--- src/rtl/vector_reg_file_masked_pkg.sv ---
// Shared shader register-file definitions: register map indices and FSM states.
package vector_reg_file_masked_pkg;

    typedef enum logic {
        ST_SCRUB = 1'b0,
        ST_READY = 1'b1
    } vrf_state_e;

    // Register map indices, all derived from the architectural register count.
    function automatic int unsigned REG_ZERO(input int unsigned reg_count);
        return (reg_count > 0) ? 0 : 0;
    endfunction

    function automatic int unsigned REG_BTN(input int unsigned reg_count);
        return reg_count - 4;
    endfunction

    function automatic int unsigned REG_LANE(input int unsigned reg_count);
        return reg_count - 3;
    endfunction

    function automatic int unsigned REG_Y(input int unsigned reg_count);
        return reg_count - 2;
    endfunction

    function automatic int unsigned REG_TIME(input int unsigned reg_count);
        return reg_count - 1;
    endfunction

    function automatic int unsigned REG_GP_LAST(input int unsigned reg_count);
        return reg_count - 5;
    endfunction

endpackage

--- src/rtl/vector_reg_file_masked_read_port.sv ---
// One registered read port: address decode, special-register mux and
// write-to-read bypass merge.
module vrf_read_port
    import vector_reg_file_masked_pkg::*;
#(
    parameter int unsigned DATA_WIDTH = 8,
    parameter int unsigned LANES      = 4,
    parameter int unsigned REG_COUNT  = 16,
    parameter int unsigned AW         = 4
) (
    input  logic                        clk,
    input  logic                        rst_n,
    input  logic [AW-1:0]               r_addr,
    input  logic [LANES*DATA_WIDTH-1:0] mem_data,
    input  logic                        wr_commit,
    input  logic [AW-1:0]               w_addr,
    input  logic [LANES-1:0]            w_mask,
    input  logic [LANES*DATA_WIDTH-1:0] w_data,
    input  logic [3:0]                  buttons,
    input  logic [DATA_WIDTH-1:0]       i_time,
    input  logic [DATA_WIDTH-1:0]       i_y,
    output logic [LANES*DATA_WIDTH-1:0] r_data
);

    localparam logic [AW-1:0] A_ZERO = AW'(REG_ZERO(REG_COUNT));
    localparam logic [AW-1:0] A_BTN  = AW'(REG_BTN(REG_COUNT));
    localparam logic [AW-1:0] A_LANE = AW'(REG_LANE(REG_COUNT));
    localparam logic [AW-1:0] A_Y    = AW'(REG_Y(REG_COUNT));
    localparam logic [AW-1:0] A_TIME = AW'(REG_TIME(REG_COUNT));

    logic [LANES*DATA_WIDTH-1:0] rd_next;
    logic                        hit;

    // Select the value to capture: special source, zero, or stored row merged with a same-edge write.
    always_comb begin
        rd_next = '0;
        hit     = wr_commit && (w_addr == r_addr);
        case (r_addr)
            A_ZERO: rd_next = '0;
            A_BTN: begin
                for (int unsigned k = 0; k < LANES; k++)
                    rd_next[k*DATA_WIDTH +: DATA_WIDTH] = DATA_WIDTH'(buttons);
            end
            A_LANE: begin
                for (int unsigned k = 0; k < LANES; k++)
                    rd_next[k*DATA_WIDTH +: DATA_WIDTH] = DATA_WIDTH'(k);
            end
            A_Y: begin
                for (int unsigned k = 0; k < LANES; k++)
                    rd_next[k*DATA_WIDTH +: DATA_WIDTH] = i_y;
            end
            A_TIME: begin
                for (int unsigned k = 0; k < LANES; k++)
                    rd_next[k*DATA_WIDTH +: DATA_WIDTH] = i_time;
            end
            default: begin
                for (int unsigned k = 0; k < LANES; k++)
                    rd_next[k*DATA_WIDTH +: DATA_WIDTH] = (hit && w_mask[k])
                        ? w_data[k*DATA_WIDTH +: DATA_WIDTH]
                        : mem_data[k*DATA_WIDTH +: DATA_WIDTH];
            end
        endcase
    end

    // Register the read result; reset forces zero.
    always_ff @(posedge clk) begin
        if (!rst_n)
            r_data <= '0;
        else
            r_data <= rd_next;
    end

endmodule

--- src/rtl/vector_reg_file_masked.sv ---
// 2-read/1-write vector register file with per-lane write mask, registered
// bypassing reads, special registers and a one-row-per-cycle scrub engine.
module vector_reg_file_masked
    import vector_reg_file_masked_pkg::*;
#(
    parameter int unsigned DATA_WIDTH = 8,
    parameter int unsigned LANES      = 4,
    parameter int unsigned REG_COUNT  = 16,
    localparam int unsigned AW        = $clog2(REG_COUNT)
) (
    input  logic                        clk,
    input  logic                        rst_n,
    input  logic                        we,
    input  logic [AW-1:0]               w_addr,
    input  logic [LANES-1:0]            w_mask,
    input  logic [LANES*DATA_WIDTH-1:0] w_data,
    input  logic [AW-1:0]               r_addr1,
    input  logic [AW-1:0]               r_addr2,
    input  logic                        i_clear,
    input  logic [3:0]                  buttons,
    input  logic [DATA_WIDTH-1:0]       i_time,
    input  logic [DATA_WIDTH-1:0]       i_y,
    output logic [LANES*DATA_WIDTH-1:0] r_data1,
    output logic [LANES*DATA_WIDTH-1:0] r_data2,
    output logic                        o_ready,
    output logic                        o_wr_err
);

    localparam logic [AW-1:0] GP_FIRST = AW'(1);
    localparam logic [AW-1:0] GP_LAST  = AW'(REG_GP_LAST(REG_COUNT));

    vrf_state_e                  state;
    logic [AW-1:0]               scrub_ptr;
    logic                        addr_general;
    logic                        commit;
    logic                        scrub_en;
    logic [LANES*DATA_WIDTH-1:0] mem [REG_COUNT];

    // Decide whether this cycle's write lands and whether the scrub engine owns the array.
    always_comb begin
        addr_general = (w_addr >= GP_FIRST) && (w_addr <= GP_LAST);
        commit       = rst_n && we && (state == ST_READY) && addr_general;
        scrub_en     = rst_n && (state == ST_SCRUB);
    end

    // Storage array: no reset, single write path shared by scrub and masked commits.
    always_ff @(posedge clk) begin
        if (scrub_en) begin
            mem[scrub_ptr] <= '0;
        end else if (commit) begin
            for (int unsigned k = 0; k < LANES; k++)
                if (w_mask[k])
                    mem[w_addr][k*DATA_WIDTH +: DATA_WIDTH] <= w_data[k*DATA_WIDTH +: DATA_WIDTH];
        end
    end

    // Scrub/ready state machine with registered ready and write-error outputs.
    always_ff @(posedge clk) begin
        if (!rst_n) begin
            state     <= ST_SCRUB;
            scrub_ptr <= GP_FIRST;
            o_ready   <= 1'b0;
            o_wr_err  <= 1'b0;
        end else begin
            o_wr_err <= we && !commit;
            case (state)
                ST_SCRUB: begin
                    if (scrub_ptr == GP_LAST) begin
                        state   <= ST_READY;
                        o_ready <= 1'b1;
                    end else begin
                        scrub_ptr <= scrub_ptr + AW'(1);
                    end
                end
                ST_READY: begin
                    if (i_clear) begin
                        state     <= ST_SCRUB;
                        scrub_ptr <= GP_FIRST;
                        o_ready   <= 1'b0;
                    end
                end
                default: begin
                    state     <= ST_SCRUB;
                    scrub_ptr <= GP_FIRST;
                    o_ready   <= 1'b0;
                end
            endcase
        end
    end

    vrf_read_port #(
        .DATA_WIDTH (DATA_WIDTH),
        .LANES      (LANES),
        .REG_COUNT  (REG_COUNT),
        .AW         (AW)
    ) u_port1 (
        .clk       (clk),
        .rst_n     (rst_n),
        .r_addr    (r_addr1),
        .mem_data  (mem[r_addr1]),
        .wr_commit (commit),
        .w_addr    (w_addr),
        .w_mask    (w_mask),
        .w_data    (w_data),
        .buttons   (buttons),
        .i_time    (i_time),
        .i_y       (i_y),
        .r_data    (r_data1)
    );

    vrf_read_port #(
        .DATA_WIDTH (DATA_WIDTH),
        .LANES      (LANES),
        .REG_COUNT  (REG_COUNT),
        .AW         (AW)
    ) u_port2 (
        .clk       (clk),
        .rst_n     (rst_n),
        .r_addr    (r_addr2),
        .mem_data  (mem[r_addr2]),
        .wr_commit (commit),
        .w_addr    (w_addr),
        .w_mask    (w_mask),
        .w_data    (w_data),
        .buttons   (buttons),
        .i_time    (i_time),
        .i_y       (i_y),
        .r_data    (r_data2)
    );

endmodule

--- config.mk ---
export PLATFORM = asap7
export DESIGN_NAME = vector_reg_file_masked
export DESIGN_NICKNAME = d
export VERILOG_FILES = /design/src/rtl/vector_reg_file_masked_pkg.sv /design/src/rtl/vector_reg_file_masked_read_port.sv /design/src/rtl/vector_reg_file_masked.sv
export SDC_FILE = /design/constraint.sdc
export NUM_CORES = 1
export LEC_CHECK = 0
export ABC_AREA = 1
export BUFFER_PORTS_ARGS = -buffer_cell BUFx4_ASAP7_75t_R
export CORE_ASPECT_RATIO = 1.5
export CORE_MARGIN = 0.5
export CORE_UTILIZATION = 28
export CORNER = BC
export DETAILED_ROUTE_END_ITERATION = 10
export PLACE_DENSITY_LB_ADDON = 0.08
export SYNTH_ARGS = -nofsm -noshare
export SYNTH_HDL_FRONTEND = slang
export SYNTH_HIERARCHICAL = 1
export SYNTH_MINIMUM_KEEP_SIZE = 0
export SYNTH_SLANG_ARGS = --single-unit
export TNS_END_PERCENT = 30
--- constraint.sdc ---
# times in ps, capacitances in fF
create_clock -name clk -period 320 [get_ports clk]
set_input_delay 16 -clock clk [delete_from_list [all_inputs] [get_ports clk]]
set_output_delay 16 -clock clk [all_outputs]
set_load 5 [all_outputs]
======== After elaboration in Yosys (flattened, before gate mapping) ========
Memories as Yosys holds them, arrays and structs flattened.
Cells that the tools add are included.
storage, ports and cells
  output and inout port bits .............. 66
  input port bits ......................... 72
  bits in writable memories ............... 512
  memories ................................ 1
  flip-flop bits (word level) ............. 71
operators by class
  bitwise logic cells ..................... 1
  equality and inequality tests ........... 14
  mux-type cells .......................... 40
  reductions and logical operators ........ 22
  magnitude comparators ................... 2
  $add $sub $neg .......................... 1
memory list
  memory  words  width  rd ports  clocked after memory_dff  write ports  RTL line                      RTL
  mem     16     32     2         0                         1            vector_reg_file_masked.sv:37  logic [LANES*DATA_WIDTH-1:0] mem [REG_COUNT];
operators with widths
  cell                                                                                 count
  32-bit case mux with 5 select lines                                                  2
  8-bit 2-to-1 mux                                                                     8
  4-bit == test, second input constant                                                 9
  32-bit 2-to-1 mux                                                                    1
  32-bit OR reduction                                                                  1
  1-bit 2-to-1 mux                                                                     22
  1-bit logical AND                                                                    16
  4-bit 2-to-1 mux                                                                     4
  4-bit == test                                                                        2
  4-bit logical NOT                                                                    2
  4-bit case mux with 2 select lines                                                   1
  4-bit by 1-bit adder with 4-bit output, second input constant                        1
  4-bit by 1-bit greater-or-equal comparator with 1-bit output, second input constant  1
  4-bit less-or-equal comparator, second input constant                                1
  2-bit != test, second input constant                                                 2
  1-bit case mux with 2 select lines                                                   2
  2-bit AND reduction                                                                  2
  2-bit by 1-bit != test with 1-bit output, second input constant                      1
  1-bit logical NOT                                                                    1
  1-bit inverter                                                                       1

======== Longest topological paths before layout ========
Gate-level depths: netlist of run 1.
  word-level depth ........................ 8
  mapped depth ............................ 14
  mapped depth without buffers ............ 10

======== Modules after synthesis ========
The synthesis of run 1 kept the hierarchy.
modules (own cells, without submodules)
  module                  cells an instance  area an instance (um^2)  times used
  vector_reg_file_masked  4153               498.228                  1
  vrf_read_port           318                36.217                   2

======== Least setup slack after synthesis of run 1 ========
Ideal clock, no wire load.
  path type ............................... register to register
  start ................................... register state
  end ..................................... memory mem[6][10] in the netlist's numbering
  clock period less this slack ............ 289.8 ps
  data arrival time ....................... 274.6 ps
  slack ................................... 30.2 ps
  stages on the path, launching flop included .. 14
  buffers on the path ..................... 3
  setup time .............................. 15.3 ps
  path through ............................ DFFHQNx1 -> AOI21x1 -> NAND2x2 -> AOI211x1 -> BUFx6f -> INVx2 -> NAND2x2 -> BUFx6f -> OAI21x1 -> NOR2x2 -> NAND2x2 -> BUFx4f -> OAI21x1 -> NAND2x1
between the ends
  word-level cells in the longest chain between the ends .. 7
ends and longest elaborated chain
  element                                                                 RTL line                      RTL
  start: declaration                                                      vector_reg_file_masked.sv:32  vrf_state_e state;
  start signal: assignment                                                vector_reg_file_masked.sv:60  state <= ST_SCRUB;
  start signal: assignment                                                vector_reg_file_masked.sv:69  state <= ST_READY;
  start signal: assignment                                                vector_reg_file_masked.sv:77  state <= ST_SCRUB;
  1-bit logical AND (2 in a row)                                          vector_reg_file_masked.sv:42  commit = rst_n && we && (state == ST_READY) && addr_general;
  1-bit 2-to-1 mux                                                        vector_reg_file_masked.sv:50  end else if (commit) begin
  1-bit 2-to-1 mux                                                        vector_reg_file_masked.sv:48  if (scrub_en) begin
  1-bit 2-to-1 mux (not written as such)                                  vector_reg_file_masked.sv:53  mem[w_addr][k*DATA_WIDTH +: DATA_WIDTH] <= w_data[k*DATA_WIDTH +: DATA_WIDTH];
  32-bit OR reduction (no line)                                           -
  32-bit 2-to-1 mux (no line) / 4-bit 2-to-1 mux (equally long branches)  -
  end: declaration                                                        vector_reg_file_masked.sv:37
Several ways; a longest one is shown, not always the timed one.

======== Final worst setup path of run 1 ========
  start ................................... register state
  end ..................................... memory mem[8][25] in the netlist's numbering
The elaborated chain is that of the path after synthesis.

==> qor.log, run 1 <==
qor: power_and_ir_drop.ir_drop 8.72 mV
qor: sta.clock-skew-final 8.58 ps
qor: floorplan.pin_count 138
qor: worst_hold_path.hp-class input port to flop
qor: sta.post-route-period-util 99.4%
qor: logic_synthesis.synth.distinct_cells 30
qor: power_and_ir_drop.power_density 12400 nW/um^2
qor: run.drv_cap 0
qor: cells_and_area.most_used_cells_in_the_layout_excluding_fill_and_tap_cells 891 x AO21x1_ASAP7_75t_R, 606 x INVx1_ASAP7_75t_R, 594 x NAND2x1_ASAP7_75t_R, 583 x DFFHQNx1_ASAP7_75t_R, 424 x NAND3x1_ASAP7_75t_R
qor: routing.num_vias 44400
qor: sta.timing.final.max_slew_violations 0
qor: sta.rsz0062_at_grt yes
qor: cells_and_area.layout.cells.most_common AO21x1_ASAP7_75t_R
qor: worst_hold_path.min_to u_port2/r_data[11]
qor: routing.dr.first_iter.drc_count 701
qor: cts.tritoncts_num_sinks 583
qor: setup_path.setup.worst_path.end_class flop
qor: logic_synthesis.synthesis_warning_total 34
qor: power_and_ir_drop.totalPowerFinal 7760 uW
qor: grt.grt_pass1_wl 29000 um
qor: cells_and_area.filler_cell_count 9787
qor: sta.finalWorstPathRequiredPeriod 318 ps
qor: setup_path.setup.worst_path.class flop to flop
qor: cts.cts.reportedPaths.clkPinSlew 15 ps
qor: logic_synthesis.ys_ff_latch 583
qor: sta.finalSetupViolations 0
qor: sta.fmax 3140 MHz
qor: run_status.outcome finished, final reports clean
qor: setup_path.timing.rr.end mem[8][25]
qor: routing.number_of_detailed_route_iterations_in_the_first_pass 4
qor: cts.clockRootBuffer BUFx16f_ASAP7_75t_R
qor: grt.pin_count_of_the_biggest_net_entering_global_routing 61
qor: logic_synthesis.mappedNetlistArea 571 um^2
qor: grt.overflow 0
qor: power_and_ir_drop.total_leakage_power 0.391 uW
qor: logic_synthesis.synth_seq_area_share 29.8%
qor: logic_synthesis.syn_nets 4861
qor: cells_and_area.area_growth 10.1%
qor: setup_path.timing.rr.start state
qor: placement.dp_slack 12.4 ps
qor: worst_hold_path.hold_start i_y[3]
qor: cells_and_area.antenna-diode-count 0
qor: floorplan.die_footprint 2130 um^2
qor: sta.fin_worst_hold_slack 14.7 ps
qor: cts.insertion_delay 71 ps
qor: setup_path.critical_path_arrival 383 ps
qor: cts.cts-buffers-inserted 34
qor: logic_synthesis.synthesis.instances 4789
qor: routing.vias_per_cell 8.00
qor: floorplan.die_height 56.3 um
qor: routing.drc 0
qor: cells_and_area.finalCoreUtilization 31.0%
qor: logic_synthesis.syn-mean-instance-area 0.119 um^2
qor: floorplan.coreArea 2030 um^2
qor: cells_and_area.multi_input_comb_area 337 um^2
qor: cells_and_area.ff_latch_area 170 um^2
qor: cts.tritoncts built
qor: placement.port_buffers 137
qor: setup_path.worstRegToRegCells 11
qor: setup_path.setup.worst_path.start_class flop
qor: routing.detail_route.wl_per_cell 3.85 um
qor: setup_path.timing.reg2reg.setup_slack 2 ps
qor: placement.gp_routability_congestion 0.569
qor: routing.routed_wl 21400 um
qor: sta.postLayoutSetupSlackWorst 1.78 ps
qor: placement.detailedPlacementHpwl 14200 um
qor: sta.max-slew-margin-rel 38.0%
qor: sta.max_slew.worst_pin.slew 198 ps
qor: setup_path.timing.critical_path.required 385 ps
qor: cells_and_area.post_route_cells_drive_above_1_share 19.1%
qor: floorplan.die_w 37.9 um
qor: routing.number_of_nets_with_antenna_violations_after_detailed_routing 0
qor: floorplan.start_util 28.2%
qor: setup_path.critPathMaxFanout 24
qor: cts.maximum_clock_insertion_buffer_count 3
qor: grt.first_global_vias 39200
qor: cts.htree_num_levels 2
qor: worst_hold_path.hold-path-cell-count 4
qor: grt.grt.total_usage 11.8%
qor: cells_and_area.finalNetCount 5090
qor: floorplan.rows 204
qor: sta.final-hold-violation-count 0
-- cells in the mapped netlist --
master / count / area [um^2]
BUFx3_ASAP7_75t_R: 62 / 5.42
AND2x2_ASAP7_75t_R: 84 / 7.35
XOR2x2_ASAP7_75t_R: 6 / 0.962
INVx2_ASAP7_75t_R: 2 / 0.117
BUFx2_ASAP7_75t_R: 354 / 25.8
OR5x1_ASAP7_75t_R: 1 / 0.117
NAND2x2_ASAP7_75t_R: 14 / 2.04
AO221x1_ASAP7_75t_R: 82 / 12.0
BUFx6f_ASAP7_75t_R: 14 / 2.04
AO21x1_ASAP7_75t_R: 895 / 78.3
BUFx12f_ASAP7_75t_R: 6 / 1.57
AOI211x1_ASAP7_75t_R: 6 / 1.05
NOR2x2_ASAP7_75t_R: 16 / 2.33
BUFx10_ASAP7_75t_R: 8 / 1.63
AOI22x1_ASAP7_75t_R: 9 / 1.31
DFFHQNx1_ASAP7_75t_R: 583 / 170
BUFx4f_ASAP7_75t_R: 4 / 0.467
OA21x2_ASAP7_75t_R: 113 / 11.5
AO22x1_ASAP7_75t_R: 55 / 7.22
NAND2x1_ASAP7_75t_R: 599 / 52.4
OR4x1_ASAP7_75t_R: 2 / 0.204
NAND3x1_ASAP7_75t_R: 424 / 68.0
AND3x1_ASAP7_75t_R: 48 / 4.20
OAI21x1_ASAP7_75t_R: 374 / 43.6
AND2x4_ASAP7_75t_R: 2 / 0.292
AND4x1_ASAP7_75t_R: 6 / 0.612
AO32x1_ASAP7_75t_R: 9 / 1.05
AOI21x1_ASAP7_75t_R: 259 / 30.2
NOR2x1_ASAP7_75t_R: 136 / 11.9
INVx1_ASAP7_75t_R: 616 / 26.9
-- cell type report --
class,instances,area share (%)
sequential,583,27.1
clock inverter,8,0.111
inverter,618,4.35
multi-input combinational,3140,53.7
clock buffer,52,2.89
timing repair buffer,641,9.52
tap,511,2.37
-- registers in the layout, summed over array words and instances, names as in the netlist --
register	count
o_ready	1
mem	512
u_port1/r_data	32
scrub_ptr	4
o_wr_err	1
u_port2/r_data	32
state	1
-- power by group --
group	total [uW]	switching [uW]	internal (uW)
clock network	2810	1110	1690
logic	1810	1160	654
registers	3140	140	3000
-- metal layers --
metal	GRT usage (%)	vias to the layer above	routed length, um	share of wire (%)
M5	1.75	0	408	1.9
M6	0	0	0	0
M1	-	16300	-	-
M7	0	-	0	0
M4	1.46	141	1040	4.9
M3	26.4	1766	11300	53
M2	26.8	26200	8660	40
-- worst max-delay path, stage by stage, from the launching register on --
cell and delay, ps:
DFFHQNx1_ASAP7_75t_R 43, AOI21x1_ASAP7_75t_R 13, NAND2x2_ASAP7_75t_R 14, AOI211x1_ASAP7_75t_R 15, BUFx3_ASAP7_75t_R 28, OAI21x1_ASAP7_75t_R 15, OAI21x1_ASAP7_75t_R 22, NAND2x2_ASAP7_75t_R 26
NOR2x2_ASAP7_75t_R 19, BUFx6f_ASAP7_75t_R 21, NAND3x1_ASAP7_75t_R 33, NAND2x1_ASAP7_75t_R 9
-- cell families (layout without fill, tap and decap cells) --
group,count (synthesis),count (layout),share of synthesized area (%)
AOI/OAI and AO/OA,1802,1802,32.6
xor gates and xnor gates,6,6,0.169
buffers and inverters,1066,1319,11.2
DFF,583,583,29.8
and+or+nand+nor,1332,1332,26.2
-- how the worst max path moves through the flow --
stage,from,to
CTS,state,mem[4][28]
global route,state,mem[8][25]
detailed placement,rst_n,mem[4][28]
finish,state,mem[8][25]
floorplan,state,mem[6][10]
global placement,w_addr[1],mem[6][30]
-- what timing repair did --
action                                  4_1_cts  5_1_grt
hold endpoints to repair                    157        0
endpoints found under the setup margin        0       18
setup buffers                                 0        7
hold buffers                                269        0
gates resized for setup                       0        2
-- per-stage QoR --
stage                     setup TNS (ps)  cell area [um^2]  instances
after floorplan                        0               571       4789
after CTS                              0               627       5546
after detailed placement               0               589       5217
final                                  0               628       5553
after global routing               -1.24               628       5553
after global placement                 0               589       5217
Note: power is estimated with default switching activity, not from simulation.
==> run 2, diff against run 1 <==
Settings changed: CELL_PAD_IN_SITES_DETAIL_PLACEMENT from default to 1, CELL_PAD_IN_SITES_GLOBAL_PLACEMENT from default to 1, CORE_ASPECT_RATIO 1.5 to default, PLACE_DENSITY from default to 0.61, PLACE_DENSITY_LB_ADDON 0.08 to default.
==> qor.log, run 2 (same netlist as run 1, synthesis figures left out) <==
qor: routing.num_vias 44700 [was 44400]
qor: cts.tritoncts built [unchanged]
qor: cells_and_area.largest_registers mem x512, u_port1/r_data x32, u_port2/r_data x32 [unchanged]
qor: setup_path.critical-path-max-stage-delay 43 ps [about the same]
qor: cells_and_area.filler_cell_count 11000 [was 9787]
qor: setup_path.timing.rr.end mem[10][10] [was mem[8][25]]
qor: setup_path.worstRegToRegCells 9 [was 11]
qor: routing.detail_route.wl_per_cell 3.54 um [was 3.85 um]
qor: cts.clockRootBuffer BUFx16f_ASAP7_75t_R [unchanged]
qor: cts.insertion_delay 70 ps [was 71 ps]
qor: floorplan.die_footprint 2130 um^2 [about the same]
qor: grt.grt_pass1_wl 26400 um [was 29000 um]
qor: sta.finalSetupViolations 27 [was 0]
qor: setup_path.path_cells AOI21x1 > BUFx2 > NAND2x2 > NOR2x1 > AO21x2 > INVx3 > BUFx24 > OAI21x1 > NAND2x1 [was AOI21x1 > NAND2x2 > AOI211x1 > BUFx3 > OAI21x1 > OAI21x1 > NAND2x2 > NOR2x2 > BUFx6f > NAND3x1 > NAND2x1]
qor: routing.routed_wl 18900 um [was 21400 um]
qor: cts.htree_num_levels 2 [unchanged]
qor: power_and_ir_drop.ir_drop 6.08 mV [was 8.72 mV]
qor: floorplan.start_util 28.1% [was 28.2%]
qor: run_status.failed_checks negative setup slack
qor: setup_path.timing.critical_path.required 384 ps [was 385 ps]
qor: floorplan.pin_count 138 [unchanged]
qor: run_status.outcome finished, violations left [was finished, final reports clean]
qor: cells_and_area.post_route_cells_drive_above_1_share 17.1% [was 19.1%]
qor: placement.detailedPlacementHpwl 12400 um [was 14200 um]
qor: sta.max_slew.worst_pin.slew 318 ps [was 198 ps]
qor: worst_hold_path.min_to u_port2/r_data[26] [was u_port2/r_data[11]]
qor: worst_hold_path.hp-class input port to flop [unchanged]
qor: sta.max-slew-margin-rel 0.483% [was 38.0%]
qor: setup_path.timing.reg2reg.setup_slack -5 ps [was 2 ps]
qor: sta.final-hold-violation-count 0 [unchanged]
qor: routing.m4WireLength 1590 um [was 1040 um]
qor: setup_path.setup.worst_path.end_class flop [unchanged]
qor: routing.m3_length 9280 um [was 11300 um]
qor: placement.gp_routability_congestion 0.587 [was 0.569]
qor: cells_and_area.max_reg_flops 512 [unchanged]
qor: cells_and_area.final_design_instance_area_without_fill 616 um^2 [was 628 um^2]
qor: setup_path.setup.worst_path.start_class flop [unchanged]
qor: placement.dpl-instance-area 584 um^2 [was 589 um^2]
qor: sta.post-route-period-util 102% [was 99.4%]
qor: setup_path.timing.rr.start state [unchanged]
qor: setup_path.setup.worst_path.class flop to flop [unchanged]
qor: sta.timing.final.max_slew_violations 0 [unchanged]
qor: grt.grt.total_usage 10.4% [was 11.8%]
qor: routing.vias_per_cell 8.36 [was 8.00]
qor: sta.postLayoutSetupSlackWorst -4.85 ps [was 1.78 ps]
qor: routing.m2_layer_wirelength_in_the_final_routing 7780 um [was 8660 um]
qor: cells_and_area.finalNetCount 4969 [was 5090]
qor: placement.port_buffers 137 [unchanged]
qor: grt.first_global_vias 39400 [was 39200]
qor: cells_and_area.multi_input_comb_area 337 um^2 [about the same]
qor: routing.number_of_detailed_route_iterations_in_the_first_pass 5 [was 4]
qor: cts.cts-buffers-inserted 34 [unchanged]
qor: worst_hold_path.hold_start buttons[2] [was i_y[3]]
qor: floorplan.coreArea 2030 um^2 [about the same]
qor: floorplan.die_w 46.1 um [was 37.9 um]
qor: cells_and_area.most_used_cells_in_the_layout_excluding_fill_and_tap_cells 891 x AO21x1_ASAP7_75t_R, 607 x INVx1_ASAP7_75t_R, 595 x NAND2x1_ASAP7_75t_R, 583 x DFFHQNx1_ASAP7_75t_R, 424 x NAND3x1_ASAP7_75t_R [was 891 x AO21x1_ASAP7_75t_R, 606 x INVx1_ASAP7_75t_R, 594 x NAND2x1_ASAP7_75t_R, 583 x DFFHQNx1_ASAP7_75t_R, 424 x NAND3x1_ASAP7_75t_R]
qor: grt.overflow 0 [unchanged]
qor: cells_and_area.antenna-diode-count 0 [unchanged]
qor: sta.fmax 3080 MHz [was 3140 MHz]
qor: floorplan.die_height 46.1 um [was 56.3 um]
qor: setup_path.critPathMaxFanout 88 [was 24]
qor: worst_hold_path.hold-path-cell-count 4 [unchanged]
qor: setup_path.cpMaxStageDelayCell OAI21x1_ASAP7_75t_R [was DFFHQNx1_ASAP7_75t_R]
qor: floorplan.rows 167 [was 204]
qor: cells_and_area.layout.cells.most_common AO21x1_ASAP7_75t_R [unchanged]
qor: sta.clock-skew-final 8.08 ps [was 8.58 ps]
qor: setup_path.critical_path.n_buffers_inverters 3 [was 2]
qor: cells_and_area.ff_latch_area 170 um^2 [unchanged]
qor: sta.fin_worst_hold_slack 12.2 ps [was 14.7 ps]
qor: cts.cts.reportedPaths.clkPinSlew 15 ps [about the same]
qor: power_and_ir_drop.total_leakage_power 0.381 uW [was 0.391 uW]
qor: power_and_ir_drop.power_density 12400 nW/um^2 [about the same]
qor: grt.pin_count_of_the_biggest_net_entering_global_routing 89 [was 61]
qor: sta.rsz0062_at_grt yes [unchanged]
qor: cts.tritoncts_num_sinks 583 [unchanged]
qor: cts.maximum_clock_insertion_buffer_count 3 [unchanged]
qor: setup_path.worst_path_dominant_cell_family compound AO/OA/AOI/OAI gates [was simple AND/OR/NAND/NOR gates]
qor: sta.finalWorstPathRequiredPeriod 325 ps [was 318 ps]
qor: cells_and_area.area_growth 7.89% [was 10.1%]
qor: routing.dr.first_iter.drc_count 885 [was 701]
qor: run.drv_cap 0 [unchanged]
qor: setup_path.critical_path_arrival 388 ps [was 383 ps]
qor: cells_and_area.regMostFlops mem [unchanged]
qor: routing.number_of_nets_with_antenna_violations_after_detailed_routing 0 [unchanged]
qor: routing.drc 0 [unchanged]
## run 2: timing repair
action | CTS | global route
hold buffers | 176 | 0
hold endpoints to repair | 71 | 0
setup buffers | 0 | 5
endpoints found under the setup margin | 0 | 52
gates resized for setup | 0 | 3
## run 2: worst min-delay path, stage by stage
cell and delay (ps):
BUFx4_ASAP7_75t_R 16, AND2x2_ASAP7_75t_R 14, AOI211x1_ASAP7_75t_R 29, AOI21x1_ASAP7_75t_R 13
## run 2: per-stage QoR
step	total power, uW	std cells	utilization, %	setup WS [ps]	setup TNS [ps]
final	7650	5340	30.3	-4.85	-81.9
after global routing	7800	5340	30.3	-2.83	-5.35
after CTS	7650	5335	30.3	8.40	0
after detailed placement	4930	5098	28.7	15.5	0
after global placement	4930	5098	28.7	16.9	0
after floorplan	4530	4789	-	30.2	0
## run 2: worst max path at each step
stage | startpoint | endpoint | slack [ps] | cells past startpoint
after global routing | state | mem[8][9] | -3 | 12
after global placement | w_addr[1] | mem[10][7] | 17 | 12
after floorplan | state | mem[6][10] | 30 | 13
after detailed placement | rst_n | mem[11][0] | 16 | 12
after CTS | state | mem[11][0] | 8 | 12
final | state | mem[10][10] | -5 | 9
## run 2: cell type report
class | count | share of cell area, %
Clock buffer | 56 | 2.93
Clock inverter | 5 | 0.0758
Inverter | 618 | 4.44
Multi-Input combinational cell | 3140 | 54.8
Sequential cell | 583 | 27.6
Tap cell | 418 | 1.98
Timing Repair Buffer | 520 | 8.19
## run 2: routing by layer
layer,track usage [%],part of all wire (%)
M7,0,0
M6,0,0
M5,1.13,1.4
M4,2.08,8.4
M3,21.7,49
M2,25.1,41
## run 2: report_power, final
part	internal, uW	switching, uW
combinational	638	1130
clock	1660	1080
sequential	3000	140
total	5300	2340
==> run 3, diff against run 2 <==
Settings changed: CORE_UTILIZATION 28 to 50, PLACE_DENSITY 0.61 to 0.92.
Clock period 320 ps to 319 ps, I/O delays scaled along.
==> qor.log, run 3 (same netlist as run 1, synthesis figures left out) <==
qor: cts.clockRootBuffer BUFx8_ASAP7_75t_R [was BUFx16f_ASAP7_75t_R]
qor: cts.cts-buffers-inserted 31 [was 34]
qor: worst_hold_path.hp-class input port to flop [unchanged]
qor: floorplan.coreArea 1130 um^2 [was 2030 um^2]
qor: cells_and_area.largest_registers mem x512, u_port1/r_data x32, u_port2/r_data x32 [unchanged]
qor: run_status.outcome finished, violations left [unchanged]
qor: cts.tritoncts built [unchanged]
qor: power_and_ir_drop.power_density 11900 nW/um^2 [was 12400 nW/um^2]
qor: cells_and_area.most_used_cells_in_the_layout_excluding_fill_and_tap_cells 891 x AO21x1_ASAP7_75t_R, 607 x INVx1_ASAP7_75t_R, 593 x NAND2x1_ASAP7_75t_R, 583 x DFFHQNx1_ASAP7_75t_R, 423 x NAND3x1_ASAP7_75t_R [was 891 x AO21x1_ASAP7_75t_R, 607 x INVx1_ASAP7_75t_R, 595 x NAND2x1_ASAP7_75t_R, 583 x DFFHQNx1_ASAP7_75t_R, 424 x NAND3x1_ASAP7_75t_R]
qor: placement.gp_routability_congestion 0.594 [was 0.587]
qor: cells_and_area.count_of_non_filler_cells_in_the_finished_layout 5301 [was 5340]
qor: routing.number_of_detailed_route_iterations_in_the_first_pass 7 [was 5]
qor: sta.post-route-period-util 124% [was 102%]
qor: sta.setup_tns -2101 ps [was -81.9 ps]
qor: grt.first_global_vias 44200 [was 39400]
qor: grt.grt.total_usage 19.1% [was 10.4%]
qor: routing.number_of_nets_with_antenna_violations_after_detailed_routing 0 [unchanged]
qor: placement.port_buffers 137 [unchanged]
qor: sta.fmax 2520 MHz [was 3080 MHz]
qor: floorplan.die_height 34.8 um [was 46.1 um]
qor: sta.final-hold-violation-count 0 [unchanged]
qor: setup_path.critical_path_arrival 462 ps [was 388 ps]
qor: cells_and_area.regMostFlops mem [unchanged]
qor: sta.clock-skew-final 13.2 ps [was 8.08 ps]
qor: grt.overflow 0 [unchanged]
qor: setup_path.timing.critical_path.required 384 ps [about the same]
qor: sta.finalSetupViolations 113 [was 27]
qor: cells_and_area.final_design_instance_area_without_fill 614 um^2 [was 616 um^2]
qor: sta.max_slew.worst_pin.slew 241 ps [was 318 ps]
qor: cells_and_area.max_reg_flops 512 [unchanged]
qor: sta.finalWorstPathRequiredPeriod 397 ps [was 325 ps]
qor: floorplan.start_util 50.6% [was 28.1%]
qor: setup_path.setup.worst_path.end_class flop [unchanged]
qor: grt.pin_count_of_the_biggest_net_entering_global_routing 81 [was 89]
qor: routing.detail_route.wl_per_cell 4.09 um [was 3.54 um]
qor: power_and_ir_drop.ir_drop 7.40 mV [was 6.08 mV]
qor: cts.insertion_delay 86 ps [was 70 ps]
qor: setup_path.setup.worst_path.start_class flop [unchanged]
qor: cells_and_area.finalCoreUtilization 54.4% [was 30.3%]
qor: cells_and_area.post_route_cells_drive_above_1_share 18.3% [was 17.1%]
qor: cts.cts.reportedPaths.clkPinSlew 21 ps [was 15 ps]
qor: sta.rsz0062_at_grt yes [unchanged]
qor: setup_path.setup.worst_path.class flop to flop [unchanged]
qor: power_and_ir_drop.totalPowerFinal 7280 uW [was 7650 uW]
qor: placement.dpl-instance-area 579 um^2 [was 584 um^2]
qor: placement.detailedPlacementHpwl 11400 um [was 12400 um]
qor: grt.grt_pass1_wl 28600 um [was 26400 um]
qor: cells_and_area.finalNetCount 5038 [was 4969]
qor: routing.num_vias 50000 [was 44700]
qor: floorplan.die_footprint 1210 um^2 [was 2130 um^2]
qor: grt.grt_use_m2 39.6% [was 25.1%]
qor: setup_path.critPathMaxFanout 39 [was 88]
qor: grt.grt_most_used_layer M3 [was M2]
qor: cts.htree_num_levels 1 [was 2]
qor: sta.postLayoutSetupSlackWorst -78.0 ps [was -4.85 ps]
qor: cts.maximum_clock_insertion_buffer_count 3 [unchanged]
qor: routing.drc 0 [unchanged]
qor: run_status.failed_checks negative setup slack [unchanged]
qor: cts.tritoncts_num_sinks 583 [unchanged]
qor: grt.grt.m4_usage 7.37% [was 2.08%]
qor: sta.timing.final.max_slew_violations 0 [unchanged]
qor: cells_and_area.area_growth 7.62% [was 7.89%]
qor: sta.max-slew-margin-rel 24.8% [was 0.483%]
qor: cells_and_area.layout.cells.most_common AO21x1_ASAP7_75t_R [unchanged]
qor: run.drv_cap 0 [unchanged]
qor: power_and_ir_drop.total_leakage_power 0.382 uW [was 0.381 uW]
qor: floorplan.die_w 34.8 um [was 46.1 um]
qor: placement.place.detailed.instances 4959 [was 5098]
qor: routing.dr.first_iter.drc_count 1332 [was 885]
qor: floorplan.pin_count 138 [unchanged]
qor: cells_and_area.antenna-diode-count 0 [unchanged]
qor: floorplan.rows 124 [was 167]
qor: routing.vias_per_cell 9.43 [was 8.36]
qor: routing.routed_wl 21700 um [was 18900 um]
qor: grt.grtUsagem3 40.0% [was 21.7%]
## run 3: changes by cell type in the layout (fill, tap and decap cells not counted), sizes merged
cell / previous run / this run
BUF: 576 / 638
CKINVDC: 0 / 1
INV: 623 / 628
## run 3: per-stage QoR
stage / hold WS [ps] / setup WS (ps)
6_report: 5.64 / -78.0
3_3_place_gp: 34.9 / 13.7
4_1_cts: 0.0240 / 7.27
3_5_place_dp: 35.4 / 7.39
2_1_floorplan: 15.7 / 29.2
5_1_grt: 2.77 / -70.6
## run 3: what timing repair did
action / CTS / global route
resized for setup: 0 / 5
setup buffers: 0 / 16
endpoints found under the hold margin: 262 / 0
hold buffers: 269 / 0
setup endpoints to repair: 0 / 153
## run 3: path summary, 6_finish.rpt
path / from / to / slack, ps / cells past startpoint
worst max-delay path: state / mem[12][13] / -78 / 11
worst min-delay path: i_time[6] / u_port2/r_data[30] / 6 / 6
worst max register to register: state / mem[12][13] / -78 / 11
worst min register to register: mem[12][11] / mem[12][11] / 36 / 1
## run 3: area by class of cell
cell class	count	area [um^2]
tap	311	9.07
timing repair buffer	592	56.2
multi-input combinational	3140	337
inverter	618	27.3
sequential	583	170
fill	7604	514
clock inverter	11	1.39
clock buffer	46	12.6
## run 3: critical path, cell delays in order (launching register included)
cell and delay, ps:
DFFHQNx1_ASAP7_75t_R 46, AOI21x1_ASAP7_75t_R 18, NAND2x2_ASAP7_75t_R 12, AOI211x1_ASAP7_75t_R 19, INVx2_ASAP7_75t_R 11, NAND2x2_ASAP7_75t_R 29
OAI21x1_ASAP7_75t_R 30, NAND2x2_ASAP7_75t_R 26, NOR2x2_ASAP7_75t_R 13, BUFx6f_ASAP7_75t_R 23, BUFx6f_ASAP7_75t_R 47, AOI21x1_ASAP7_75t_R 12
## run 3: metal layers
layer  wire (um)  vias up
M5          1310       10
M1             -    16200
M2          5870    26600
M6             5        2
M7             1        -
M4          3860     1065
M3         10700     6082
## run 3: report_power, final
group | total (uW) | switching, uW | internal (uW) | leakage, uW
Sequential | 3160 | 160 | 3000 | 0.0924
Clock | 2280 | 1120 | 1160 | 0.0135
Combinational | 1840 | 1190 | 654 | 0.276
